==> config.mk <==
export PLATFORM = asap7
export DESIGN_NAME = ysyx_23060240_mem_arbiter
export DESIGN_NICKNAME = d
export VERILOG_FILES = /design/src/rtl/ysyx_23060240_mem_arbiter.sv
export SDC_FILE = /design/constraint.sdc
export NUM_CORES = 1
export LEC_CHECK = 0
export CELL_PAD_IN_SITES_DETAIL_PLACEMENT = 2
export CELL_PAD_IN_SITES_GLOBAL_PLACEMENT = 2
export CORE_ASPECT_RATIO = 1.75
export CORE_MARGIN = 0.75
export CORE_UTILIZATION = 35
export CORNER = BC
export CTS_CLUSTER_DIAMETER = 50
export CTS_CLUSTER_SIZE = 14
export DETAILED_ROUTE_END_ITERATION = 8
export DONT_BUFFER_PORTS = 1
export HOLD_SLACK_MARGIN = 15.0
export PLACE_DENSITY_LB_ADDON = 0.1
export SYNTH_ARGS = -nofsm -noshare
export SYNTH_HDL_FRONTEND = slang
export SYNTH_SLANG_ARGS = --single-unit
==> constraint.sdc <==
# times in ps, capacitances in fF
create_clock -name clk -period 190 [get_ports clk]
set_clock_uncertainty 15 [all_clocks]
set_input_delay 19 -clock clk [delete_from_list [all_inputs] [get_ports clk]]
set_output_delay 19 -clock clk [all_outputs]
set_load 5 [all_outputs]
==> src/rtl/ysyx_23060240_mem_arbiter.sv <==
// Shared memory-port arbiter between IFU and LSU.
// One outstanding access: IDLE grants a master (round-robin on ties), REQ drives
// the latched request until memory accepts it, WAIT collects the response or
// times out, RESP pulses the owner's response for one cycle.

// Per-master response holder: captures rdata/err when its access completes and
// keeps them stable until that master's next completion.
module ysyx_23060240_mem_arbiter_resp_hold #(
  parameter int DW = 32
) (
  input  logic          clk,
  input  logic          rst,
  input  logic          load,
  input  logic [DW-1:0] rdata_in,
  input  logic          err_in,
  output logic [DW-1:0] rdata,
  output logic          err
);

  // Capture the completing access result; hold otherwise.
  always_ff @(posedge clk) begin
    if (rst) begin
      rdata <= '0;
      err   <= 1'b0;
    end else if (load) begin
      rdata <= rdata_in;
      err   <= err_in;
    end
  end

endmodule

module ysyx_23060240_mem_arbiter #(
  parameter int AW      = 32,
  parameter int DW      = 32,
  parameter int TIMEOUT = 255
) (
  input  logic            clk,
  input  logic            rst,
  // IFU
  input  logic            ifu_req_valid,
  output logic            ifu_req_ready,
  input  logic [AW-1:0]   ifu_addr,
  output logic            ifu_resp_valid,
  output logic [DW-1:0]   ifu_rdata,
  output logic            ifu_resp_err,
  // LSU
  input  logic            lsu_req_valid,
  output logic            lsu_req_ready,
  input  logic [AW-1:0]   lsu_addr,
  input  logic            lsu_wen,
  input  logic [DW-1:0]   lsu_wdata,
  input  logic [DW/8-1:0] lsu_wmask,
  output logic            lsu_resp_valid,
  output logic [DW-1:0]   lsu_rdata,
  output logic            lsu_resp_err,
  // memory
  output logic            mem_req_valid,
  input  logic            mem_req_ready,
  output logic [AW-1:0]   mem_addr,
  output logic            mem_wen,
  output logic [DW-1:0]   mem_wdata,
  output logic [DW/8-1:0] mem_wmask,
  input  logic            mem_resp_valid,
  input  logic [DW-1:0]   mem_rdata,
  input  logic            mem_resp_err
);

  localparam int MW = DW / 8;
  localparam int TW = $clog2(TIMEOUT + 1);

  // Owner encoding doubles as the response-holder index.
  localparam logic OWN_IFU = 1'b0;
  localparam logic OWN_LSU = 1'b1;

  typedef enum logic [1:0] {
    S_IDLE,
    S_REQ,
    S_WAIT,
    S_RESP
  } state_t;

  typedef struct packed {
    logic [AW-1:0] addr;
    logic          wen;
    logic [DW-1:0] wdata;
    logic [MW-1:0] wmask;
  } mem_req_t;

  state_t          state, state_nxt;
  logic            owner, last_owner;
  mem_req_t        req_q, req_sel;
  logic [TW-1:0]   timer;

  logic            grant_ifu, grant_lsu;
  logic            resp_load;
  logic [DW-1:0]   resp_rdata;
  logic            resp_err;

  logic [1:0]          load_v;
  logic [1:0][DW-1:0]  hold_rdata;
  logic [1:0]          hold_err;

  // Grant only in IDLE and never while reset is being applied; on a tie the
  // master that did not own the previous access wins.
  always_comb begin
    grant_ifu = 1'b0;
    grant_lsu = 1'b0;
    if (state == S_IDLE && !rst) begin
      if (ifu_req_valid && lsu_req_valid) begin
        if (last_owner == OWN_IFU) grant_lsu = 1'b1;
        else                       grant_ifu = 1'b1;
      end else if (ifu_req_valid) begin
        grant_ifu = 1'b1;
      end else if (lsu_req_valid) begin
        grant_lsu = 1'b1;
      end
    end
  end

  // Request image to latch on grant; IFU accesses are always full-word reads.
  always_comb begin
    req_sel = '{addr: ifu_addr, wen: 1'b0, wdata: '0, wmask: '1};
    if (grant_lsu)
      req_sel = '{addr: lsu_addr, wen: lsu_wen, wdata: lsu_wdata, wmask: lsu_wmask};
  end

  // Next-state and completion result; writes always return zero data.
  always_comb begin
    state_nxt  = state;
    resp_load  = 1'b0;
    resp_rdata = '0;
    resp_err   = 1'b0;
    case (state)
      S_IDLE: if (grant_ifu || grant_lsu) state_nxt = S_REQ;
      S_REQ:  if (mem_req_ready)          state_nxt = S_WAIT;
      S_WAIT: begin
        if (mem_resp_valid) begin
          resp_load  = 1'b1;
          resp_rdata = req_q.wen ? '0 : mem_rdata;
          resp_err   = mem_resp_err;
          state_nxt  = S_RESP;
        end else if (timer == TW'(TIMEOUT - 1)) begin
          resp_load  = 1'b1;
          resp_err   = 1'b1;
          state_nxt  = S_RESP;
        end
      end
      S_RESP:  state_nxt = S_IDLE;
      default: state_nxt = S_IDLE;
    endcase
  end

  // State, ownership, latched request and WAIT timer.
  always_ff @(posedge clk) begin
    if (rst) begin
      state      <= S_IDLE;
      owner      <= OWN_IFU;
      last_owner <= OWN_IFU;
      req_q      <= '0;
      timer      <= '0;
    end else begin
      state <= state_nxt;
      if (grant_ifu || grant_lsu) begin
        owner      <= grant_lsu ? OWN_LSU : OWN_IFU;
        last_owner <= grant_lsu ? OWN_LSU : OWN_IFU;
        req_q      <= req_sel;
      end
      if (state == S_REQ && mem_req_ready) timer <= '0;
      else if (state == S_WAIT)            timer <= timer + TW'(1);
    end
  end

  // Only the owner's holder captures the result.
  assign load_v[OWN_IFU] = resp_load && (owner == OWN_IFU);
  assign load_v[OWN_LSU] = resp_load && (owner == OWN_LSU);

  for (genvar i = 0; i < 2; i++) begin : g_port
    ysyx_23060240_mem_arbiter_resp_hold #(.DW(DW)) u_hold (
      .clk      (clk),
      .rst      (rst),
      .load     (load_v[i]),
      .rdata_in (resp_rdata),
      .err_in   (resp_err),
      .rdata    (hold_rdata[i]),
      .err      (hold_err[i])
    );
  end

  assign ifu_req_ready  = grant_ifu;
  assign lsu_req_ready  = grant_lsu;

  assign ifu_resp_valid = !rst && state == S_RESP && owner == OWN_IFU;
  assign lsu_resp_valid = !rst && state == S_RESP && owner == OWN_LSU;
  assign ifu_rdata      = hold_rdata[OWN_IFU];
  assign ifu_resp_err   = hold_err[OWN_IFU];
  assign lsu_rdata      = hold_rdata[OWN_LSU];
  assign lsu_resp_err   = hold_err[OWN_LSU];

  assign mem_req_valid  = !rst && state == S_REQ;
  assign mem_addr       = req_q.addr;
  assign mem_wen        = req_q.wen;
  assign mem_wdata      = req_q.wdata;
  assign mem_wmask      = req_q.wmask;

endmodule

# ---- Word level (Yosys, flattened, before mapping)
# Cells that the tools add are included.
dict set report word_totals {
  in_bits 140
  regBits 146
  elab_cells 58
}
dict set report op_classes {
  mux 24
  eq_ne 7
  bitwise 1
  add_sub_neg 1
  n_reduce_logical 14
}
# operator n
set op_table {}
lappend op_table {{$mux 32} 3}
lappend op_table {{$mux 69} 1}
lappend op_table {{$mux 1} 15}
lappend op_table {{$logic_and 1x1->1} 9}
lappend op_table {{$add 8x1->8 const B} 1}
lappend op_table {{$eq 8x8->1 const B} 1}
lappend op_table {{$mux 2} 4}
lappend op_table {{$pmux 2 s4} 1}
lappend op_table {{$eq 2x2->1 const B} 2}
lappend op_table {{$ne 3x3->1 const B} 1}
lappend op_table {{$reduce_and 3->1} 1}
lappend op_table {{$eq 2x1->1 const B} 1}
lappend op_table {{$logic_not 2->1} 1}
lappend op_table {{$ne 2x1->1 const B} 1}
lappend op_table {{$ne 2x2->1 const B} 1}
lappend op_table {{$reduce_or 2->1} 1}
lappend op_table {{$logic_not 1->1} 1}
lappend op_table {{$logic_or 1x1->1} 1}
lappend op_table {{$not 1->1} 1}

# ---- Logic depth before layout (Yosys ltp)
# Gate-level depths: netlist of the first run.
dict set report depth {
  ltp_word 7
  ltp_mapped 7
  mapped_depth_nobuf 4
}

# ---- Hierarchy
# From an unflattened synthesis of the first run, not the netlist that was laid out.
dict set report hier_totals {
  hier_cells 798
  area_unflattened_um2 103.022
}
# module n_inst cells_each area_each_um2 seq_area_each_um2
set modules_own_cells {}
lappend modules_own_cells {ysyx_23060240_mem_arbiter 1 446 58.962 23.328}
lappend modules_own_cells {ysyx_23060240_mem_arbiter_resp_hold 2 176 22.030 9.623}

# ---- Worst setup path after synthesis of the first run
# Ideal clock, no wire load.
dict set report synth_timing {
  path_type {register to register}
  from {register timer[5]}
  to {register g_port[0].u_hold.err}
  required_ps 159.8
  setup_ps 15.2
  arrival_ps 172.4
  path_slack_ps -12.7
  path_stages_with_launch 7
  path_buffers 2
  cell_sequence {DFFHQNx1 > OR3x1 > OR4x1 > BUFx6f > BUFx6f > AOI21x1 > OA211x2}
}
dict set report synth_via {
  elab_chain_cells 5
}
# item line_no
set synth_rtl {}
lappend synth_rtl {{start, declared} 93} ;# logic [TW-1:0] timer;
lappend synth_rtl {{start signal, assigned} 170} ;# else if (state == S_WAIT) timer <= timer + TW'(1);
lappend synth_rtl {{$eq 8x8->1 (*)} 143} ;# end else if (timer == TW'(TIMEOUT - 1)) begin
lappend synth_rtl {{$mux 1 (*)} 143}
lappend synth_rtl {{$mux 1} 138} ;# if (mem_resp_valid) begin
lappend synth_rtl {{$mux 1} 134} ;# case (state)
lappend synth_rtl {{$logic_and 1x1->1} 175} ;# assign load_v[OWN_IFU] = resp_load && (owner == OWN_IFU);
lappend synth_rtl {{end signal, assigned} 27} ;# err <= err_in;
lappend synth_rtl {{end, declared} 17} ;# output logic err
# Every way passes the cells marked *; elsewhere a longest branch is shown, timed or not.
# A chain may end at the register's enable or synchronous reset.

# ---- Final worst setup path of the first run
dict set report layout_timing {
  from {register last_owner}
  to {register req_q, in the netlist mem_addr[18]}
}
dict set report layout_via {
  elab_chain_cells 4
}
# item line_no
set layout_rtl {}
lappend layout_rtl {{start, declared} 91} ;# logic owner, last_owner;
lappend layout_rtl {{start signal, assigned} 166} ;# last_owner <= grant_lsu ? OWN_LSU : OWN_IFU;
lappend layout_rtl {{$mux 1} 111} ;# if (last_owner == OWN_IFU) grant_lsu = 1'b1;
lappend layout_rtl {{$mux 1} 110} ;# if (ifu_req_valid && lsu_req_valid) begin
lappend layout_rtl {{$mux 1} 109} ;# if (state == S_IDLE && !rst) begin
lappend layout_rtl {{$mux 69 or $logic_or 1x1->1 (tied branches)} {124, 164}}
lappend layout_rtl {{end signal, assigned} 167} ;# req_q <= req_sel;
lappend layout_rtl {{end, declared} 92} ;# mem_req_t req_q, req_sel;
# Several ways; a longest one is shown, not always the timed one.

==> impl_metrics.env, run 1 <==
export IMPL_p_switching_mw=1.21
export IMPL_cp_cell_sequence="BUFx6f, BUFx6f, OA21x2, AND2x4, BUFx3, BUFx6f, BUFx6f, BUFx12f, BUFx12f, AOI221x1"
export IMPL_synthArstFlopShare_pct=0
export IMPL_grt_total_usage_pct=11.7
export IMPL_critPathKind="register to register"
export IMPL_cpMostUsedCell="BUFx6f"
export IMPL_start_kind="register"
export IMPL_relSlewSlack_pct=29.6
export IMPL_syn_cell_area_sq_um=109
export IMPL_clock_path_buffers=2
export IMPL_final_antenna_net_count=0
export IMPL_final_hold_viol_count=44
export IMPL_finalHoldWorstSlack_ps=-51.3
export IMPL_diodes=0
export IMPL_cp_data_required_time_ps=218
export IMPL_wl_mm=4.69
export IMPL_grt_max_degree=103
export IMPL_cts_sinks=146
export IMPL_via_count=10728
export IMPL_synth_seq_area_share_pct=39.2
export IMPL_sw_frac_of_total_pct=28.8
export IMPL_slowest_stage="DFFHQNx2"
export IMPL_fin_tns_setup_ps=-2549
export IMPL_layout_drive_gt1_share_pct=56.0
export IMPL_crit_buf_inv=7
export IMPL_status="complete, but fails checks"
export IMPL_p_per_area_nw_per_um2=25700
export IMPL_failed_checks="negative hold slack, negative setup slack"
export IMPL_fin_crit_sh_pct=120
export IMPL_critPathTopFamily="buffers and inverters"
export IMPL_die_area_sq_um=368
export IMPL_syn_avg_cell_area_sq_um=0.131
export IMPL_synth_flop_cell="DFFHQNx1"
export IMPL_power_frac_comb_pct=23.7
export IMPL_grt_pass1_vias=9307
export IMPL_p_int_mw=2.99
export IMPL_fmax_mhz=4370
export IMPL_cts_buffers=17
export IMPL_finalMaxSlewViolations=0
export IMPL_finalCriticalPeriod_ps=229
export IMPL_synth_seq_cells=146
export IMPL_io_pins=280
export IMPL_clk_latency_ps=61
export IMPL_clk_pin_slew_ps=11
export IMPL_wl_m2_mm=1.38
export IMPL_worstPathMaxFanout=6
export IMPL_worstRegToRegCells=10
export IMPL_finalNetCount=1449
export IMPL_worstMarginPinSlew_ps=225
export IMPL_die_height_microns=24.8
export IMPL_final_common_cell="BUFx2"
export IMPL_ys_warn_count=1
export IMPL_pre_cts_ws_ps=-15.1
export IMPL_setup_slack_ps=-38.6
export IMPL_drc=0
export IMPL_syn_to_final_growth_pct=50.3
export IMPL_cp_end_kind="register"
export IMPL_worst_ir_drop_vdd_uv=10500
export IMPL_m4_length_microns=447
export IMPL_setup_violations=139
export IMPL_hold_path_depth=2
export IMPL_hp_class="input pin to register"
export IMPL_p_clk_share_pct=44.6
export IMPL_fillers=2164
export IMPL_initialDrtViolationCount=208
export IMPL_grt_overflow=0
export IMPL_chipWidth_microns=14.8
export IMPL_viasPerCell=7.18
export IMPL_grt_pass1_wl_mm=5.31
export IMPL_leakagePower_nw=109
export IMPL_htreeDepth=4
export IMPL_drt_first_pass_iters=4
export IMPL_rows=86
export IMPL_synth_fp_nets=967
export IMPL_cap_violations=0
export IMPL_final_cell_mix="BUFx2 (458), INVx1 (175), DFFHQNx1 (145)"
export IMPL_core_area_sq_um=308
export IMPL_numPortBuffers=0
export IMPL_dr_wl_m3_mm=2.64
export IMPL_p_seq_share_pct=31.7
export IMPL_gp_congestion=0.560
export IMPL_yosysUniqueCellTypes=29
export IMPL_cp_depth=10
export IMPL_root_buffer="BUFx8"
export IMPL_syn_instance_count=827
export IMPL_start_util_pct=35.2
export IMPL_slowest_delay_ps=46
export IMPL_worstPathArrival_ps=257
export IMPL_regToRegSetupSlack_ps=-39
export IMPL_rsz0062_at_grt="yes"
export IMPL_post_drt_wl_per_cell_microns=3.14
export IMPL_dp_hpwl_mm=2.20
export IMPL_cts_tree="done"
## layer usage
layer	part of all wire, %	GRT usage (%)	vias up
M6	0	0	0
M5	4.5	3.40	0
M7	0	0	-
M3	56	26.8	732
M2	29	20.4	5934
M4	9.5	5.63	165
M1	-	-	3897
## cell usage after synthesis (all sizes together) (2+ instances only)
library cell,n,area share (%)
INV,182,7.3
DFFHQN,146,39
BUF,89,6.5
AND3,72,5.8
AO32,66,7.1
AOI221,36,6.8
OA211,35,3.8
OA21,34,3.2
AND4,33,3.1
AO211,32,6.9
AOI22,32,4.3
OR2,32,2.6
OR3,8,0.64
OR4,6,0.56
AND2,5,0.46
NAND2,4,0.32
NOR2,3,0.24
OAI21,3,0.32
AO21,2,0.16
AOI21,2,0.21
XOR2,2,0.30
## stage by stage
stage          cells  util (%)  power, mW  cell area (sq um)
2_1_floorplan    827         -       1.92                109
3_3_place_gp     968      36.9       1.98                114
3_5_place_dp     968      36.9       1.99                114
4_1_cts         1234      46.3       4.00                143
5_1_grt         1494      53.0       4.27                163
6_report        1494      53.0       4.20                163
## cell type report
class	count	area [sq um]	area share (%)
well taps	172	5.02	3.07
inverters	182	8.06	4.93
flip-flops and latches	146	42.6	26.1
clock buffers	25	8.03	4.92
multi-input cells	411	51.6	31.6
clock inverters	7	1.17	0.714
repair buffers	551	47.0	28.7
## cell families (layout without fill, tap and decap cells)
group           after synthesis  count (layout)  share of synthesized area (%)
buf+inv                     271             765                           13.8
compound gates              242             242                           32.6
flops                       146             146                           39.2
xor+xnor                      3               3                          0.443
simple gates                165             166                           13.9
## registers in the layout (all words and copies together), names as in the netlist
register	cells
timer	8
state	2
mem_wen	1
mem_wdata	32
mem_wmask	4
g_port.u_hold.err	2
g_port.u_hold.rdata	64
mem_addr	32
last_owner	1
## repair_timing
item	4_1_cts	5_1_grt
setup endpoints to repair	69	139
gates cloned	11	5
resized for setup	54	40
setup buffers	16	9
hold buffers	207	250
pin swaps	19	30
hold endpoints to repair	146	122
## final timing paths
kind / from / end
max reg2reg: last_owner / mem_addr[18]
min: lsu_addr[12] / mem_addr[12]
min reg2reg: mem_wmask[1] / mem_wmask[1]
max: last_owner / mem_addr[18]
## power groups by stage
| stage | registers [mW] | clock network, mW | logic, mW |
|---|---|---|---|
| after floorplan | 1.35 | 0 | 0.565 |
| after global placement | 1.36 | 0 | 0.625 |
| after detailed placement | 1.36 | 0 | 0.632 |
| after CTS | 1.32 | 1.88 | 0.800 |
| after global routing | 1.33 | 1.92 | 1.02 |
| final | 1.33 | 1.87 | 0.995 |
No activity file was read; power rests on OpenSTA's default activity.
==> run 2, diff against run 1 <==
- CTS_CLUSTER_DIAMETER: 50 -> not set
- MAX_ROUTING_LAYER: not set -> M5
==> impl_metrics.env, run 2 (same netlist as run 1, synthesis figures left out) <==
export IMPL_rsz0062_at_grt="yes"
export IMPL_utilization_pct=53.1
export IMPL_worstMarginPinSlew_ps=184
export IMPL_leakagePower_nw=109
export IMPL_chipWidth_microns=14.8
export IMPL_layout_drive_gt1_share_pct=56.3
export IMPL_critPathLaunch="last_owner"
export IMPL_relSlewSlack_pct=42.4
export IMPL_rows=86
export IMPL_finalCriticalPeriod_ps=225
export IMPL_viasPerCell=7.16
export IMPL_die_area_sq_um=368
export IMPL_cts_sinks=146
export IMPL_critical_path_endpoint="mem_wdata[19]"
export IMPL_initialDrtViolationCount=236
export IMPL_place_area_sq_um=114
export IMPL_top_register="g_port.u_hold.rdata"
export IMPL_slowest_stage="DFFHQNx2"
export IMPL_dp_hpwl_mm=2.24
export IMPL_critPathKind="register to register"
export IMPL_p_switching_mw=1.22
export IMPL_cp_end_kind="register"
export IMPL_worstPathArrival_ps=258
export IMPL_final_hold_viol_count=35
export IMPL_cap_violations=0
export IMPL_diodes=0
export IMPL_r2r_end="mem_wdata[19]"
export IMPL_grt_pass1_wl_mm=5.30
export IMPL_drc=0
export IMPL_start_kind="register"
export IMPL_fin_crit_sh_pct=118
export IMPL_die_height_microns=24.8
export IMPL_finalHoldWorstSlack_ps=-50.8
export IMPL_p_seq_share_pct=33.1
export IMPL_grt_overflow=0
export IMPL_power_frac_comb_pct=25.3
export IMPL_cp_data_required_time_ps=223
export IMPL_setup_slack_ps=-34.9
export IMPL_largest_reg_flops=64
export IMPL_worst_ir_drop_vdd_uv=9750
export IMPL_sw_frac_of_total_pct=30.4
export IMPL_clock_path_buffers=2
export IMPL_p_int_mw=2.81
export IMPL_cts_buffers=17
export IMPL_final_cell_mix="BUFx2 (460), INVx1 (175), DFFHQNx1 (145)"
export IMPL_core_area_sq_um=308
export IMPL_final_cell_area_sq_um=164
export IMPL_syn_to_final_growth_pct=50.6
export IMPL_worstReg2RegStart="last_owner"
export IMPL_numPortBuffers=0
export IMPL_slowest_delay_ps=44
export IMPL_status="complete, but fails checks"
export IMPL_cp_cell_sequence="BUFx6f, BUFx6f, OA21x2, AND2x4, BUFx3, BUFx6f, BUFx6f, BUFx6f, BUFx6f, AO32x1"
export IMPL_clk_latency_ps=61
export IMPL_p_per_area_nw_per_um2=24600
export IMPL_hp_class="input pin to register"
export IMPL_failed_checks="negative hold slack, negative setup slack"
export IMPL_htreeDepth=4
export IMPL_grt_max_degree=66
export IMPL_io_pins=280
export IMPL_final_antenna_net_count=0
export IMPL_grt_total_usage_pct=15.2
export IMPL_fmax_mhz=4450
export IMPL_wl_mm=4.86
export IMPL_gp_congestion=0.603
export IMPL_worstPathMaxFanout=5
export IMPL_worstRegToRegCells=10
export IMPL_setup_violations=135
export IMPL_finalNetCount=1462
export IMPL_post_drt_wl_per_cell_microns=3.22
export IMPL_finalMaxSlewViolations=0
export IMPL_pre_cts_ws_ps=-11.2
export IMPL_grt_pass1_vias=9323
export IMPL_start_util_pct=35.2
export IMPL_cpMostUsedCell="BUFx6f"
export IMPL_root_buffer="BUFx8"
export IMPL_final_common_cell="BUFx2"
export IMPL_p_clk_share_pct=41.7
export IMPL_cts_tree="done"
export IMPL_via_count=10776
export IMPL_drt_first_pass_iters=4
export IMPL_clk_pin_slew_ps=11
export IMPL_regToRegSetupSlack_ps=-35
## run 2: worst max-delay path, delay by kind of cell, from the launching register on
kind | cells | cell delay, ps
and+or+nand+nor | 1 | 17
DFF | 1 | 44
AOI/OAI and AO/OA | 2 | 39
buffers and inverters | 7 | 93
## run 2: worst min path at each step
stage | from | endpoint | slack, ps | depth (start not counted)
3_3_place_gp | rst | mem_addr[2] | 4 | 1
5_1_grt | ifu_addr[23] | mem_addr[23] | -53 | 2
3_5_place_dp | rst | mem_addr[18] | 5 | 1
4_1_cts | rst | mem_addr[25] | -64 | 1
2_1_floorplan | lsu_wdata[20] | mem_wdata[20] | 7 | 1
6_report | ifu_addr[11] | mem_addr[11] | -51 | 2
## run 2: layout make-up
class,instances,area (sq um)
fill,2142,145
inverter,182,8.09
clock buffer,21,6.74
clock inverter,10,1.60
multi-input combinational,410,51.5
sequential,146,42.6
tap,172,5.02
timing repair buffer,565,48.1
## run 2: repair_timing
action / CTS / global route
hold buffers: 207 / 253
gates cloned: 11 / 5
setup buffers: 16 / 14
gates resized for setup: 64 / 39
hold endpoints to repair: 146 / 126
pin swaps: 28 / 34
endpoints found under the setup margin: 91 / 136
## run 2: power by group through the flow
| stage | clock (mW) | combinational [mW] | sequential, mW |
|---|---|---|---|
| floorplan | 0 | 0.565 | 1.35 |
| global placement | 0 | 0.623 | 1.36 |
| detailed placement | 0 | 0.632 | 1.36 |
| CTS | 1.69 | 0.809 | 1.32 |
| global route | 1.72 | 1.04 | 1.34 |
| finish | 1.68 | 1.02 | 1.33 |
## run 2: metal layers
| layer | GRT usage (%) | part of all wire (%) | vias to the layer above | routed length [microns] |
|---|---|---|---|---|
| M1 | - | - | 3919 | - |
| M2 | 20.3 | 30 | 5923 | 1440 |
| M3 | 26.6 | 55 | 749 | 2690 |
| M4 | 6.13 | 9.3 | 185 | 450 |
| M5 | 3.50 | 5.8 | 0 | 280 |
| M6 | - | 0 | 0 | 0 |
| M7 | - | 0 | - | 0 |
## run 2: through the flow
step	hold slack [ps]	total power, mW	TNS, ps	instances
floorplan	6.62	1.92	-420	827
global placement	4.13	1.98	-268	972
detailed placement	4.88	1.99	-389	972
CTS	-63.9	3.82	-2108	1237
global route	-52.7	4.10	-2999	1506
finish	-50.8	4.03	-2427	1506
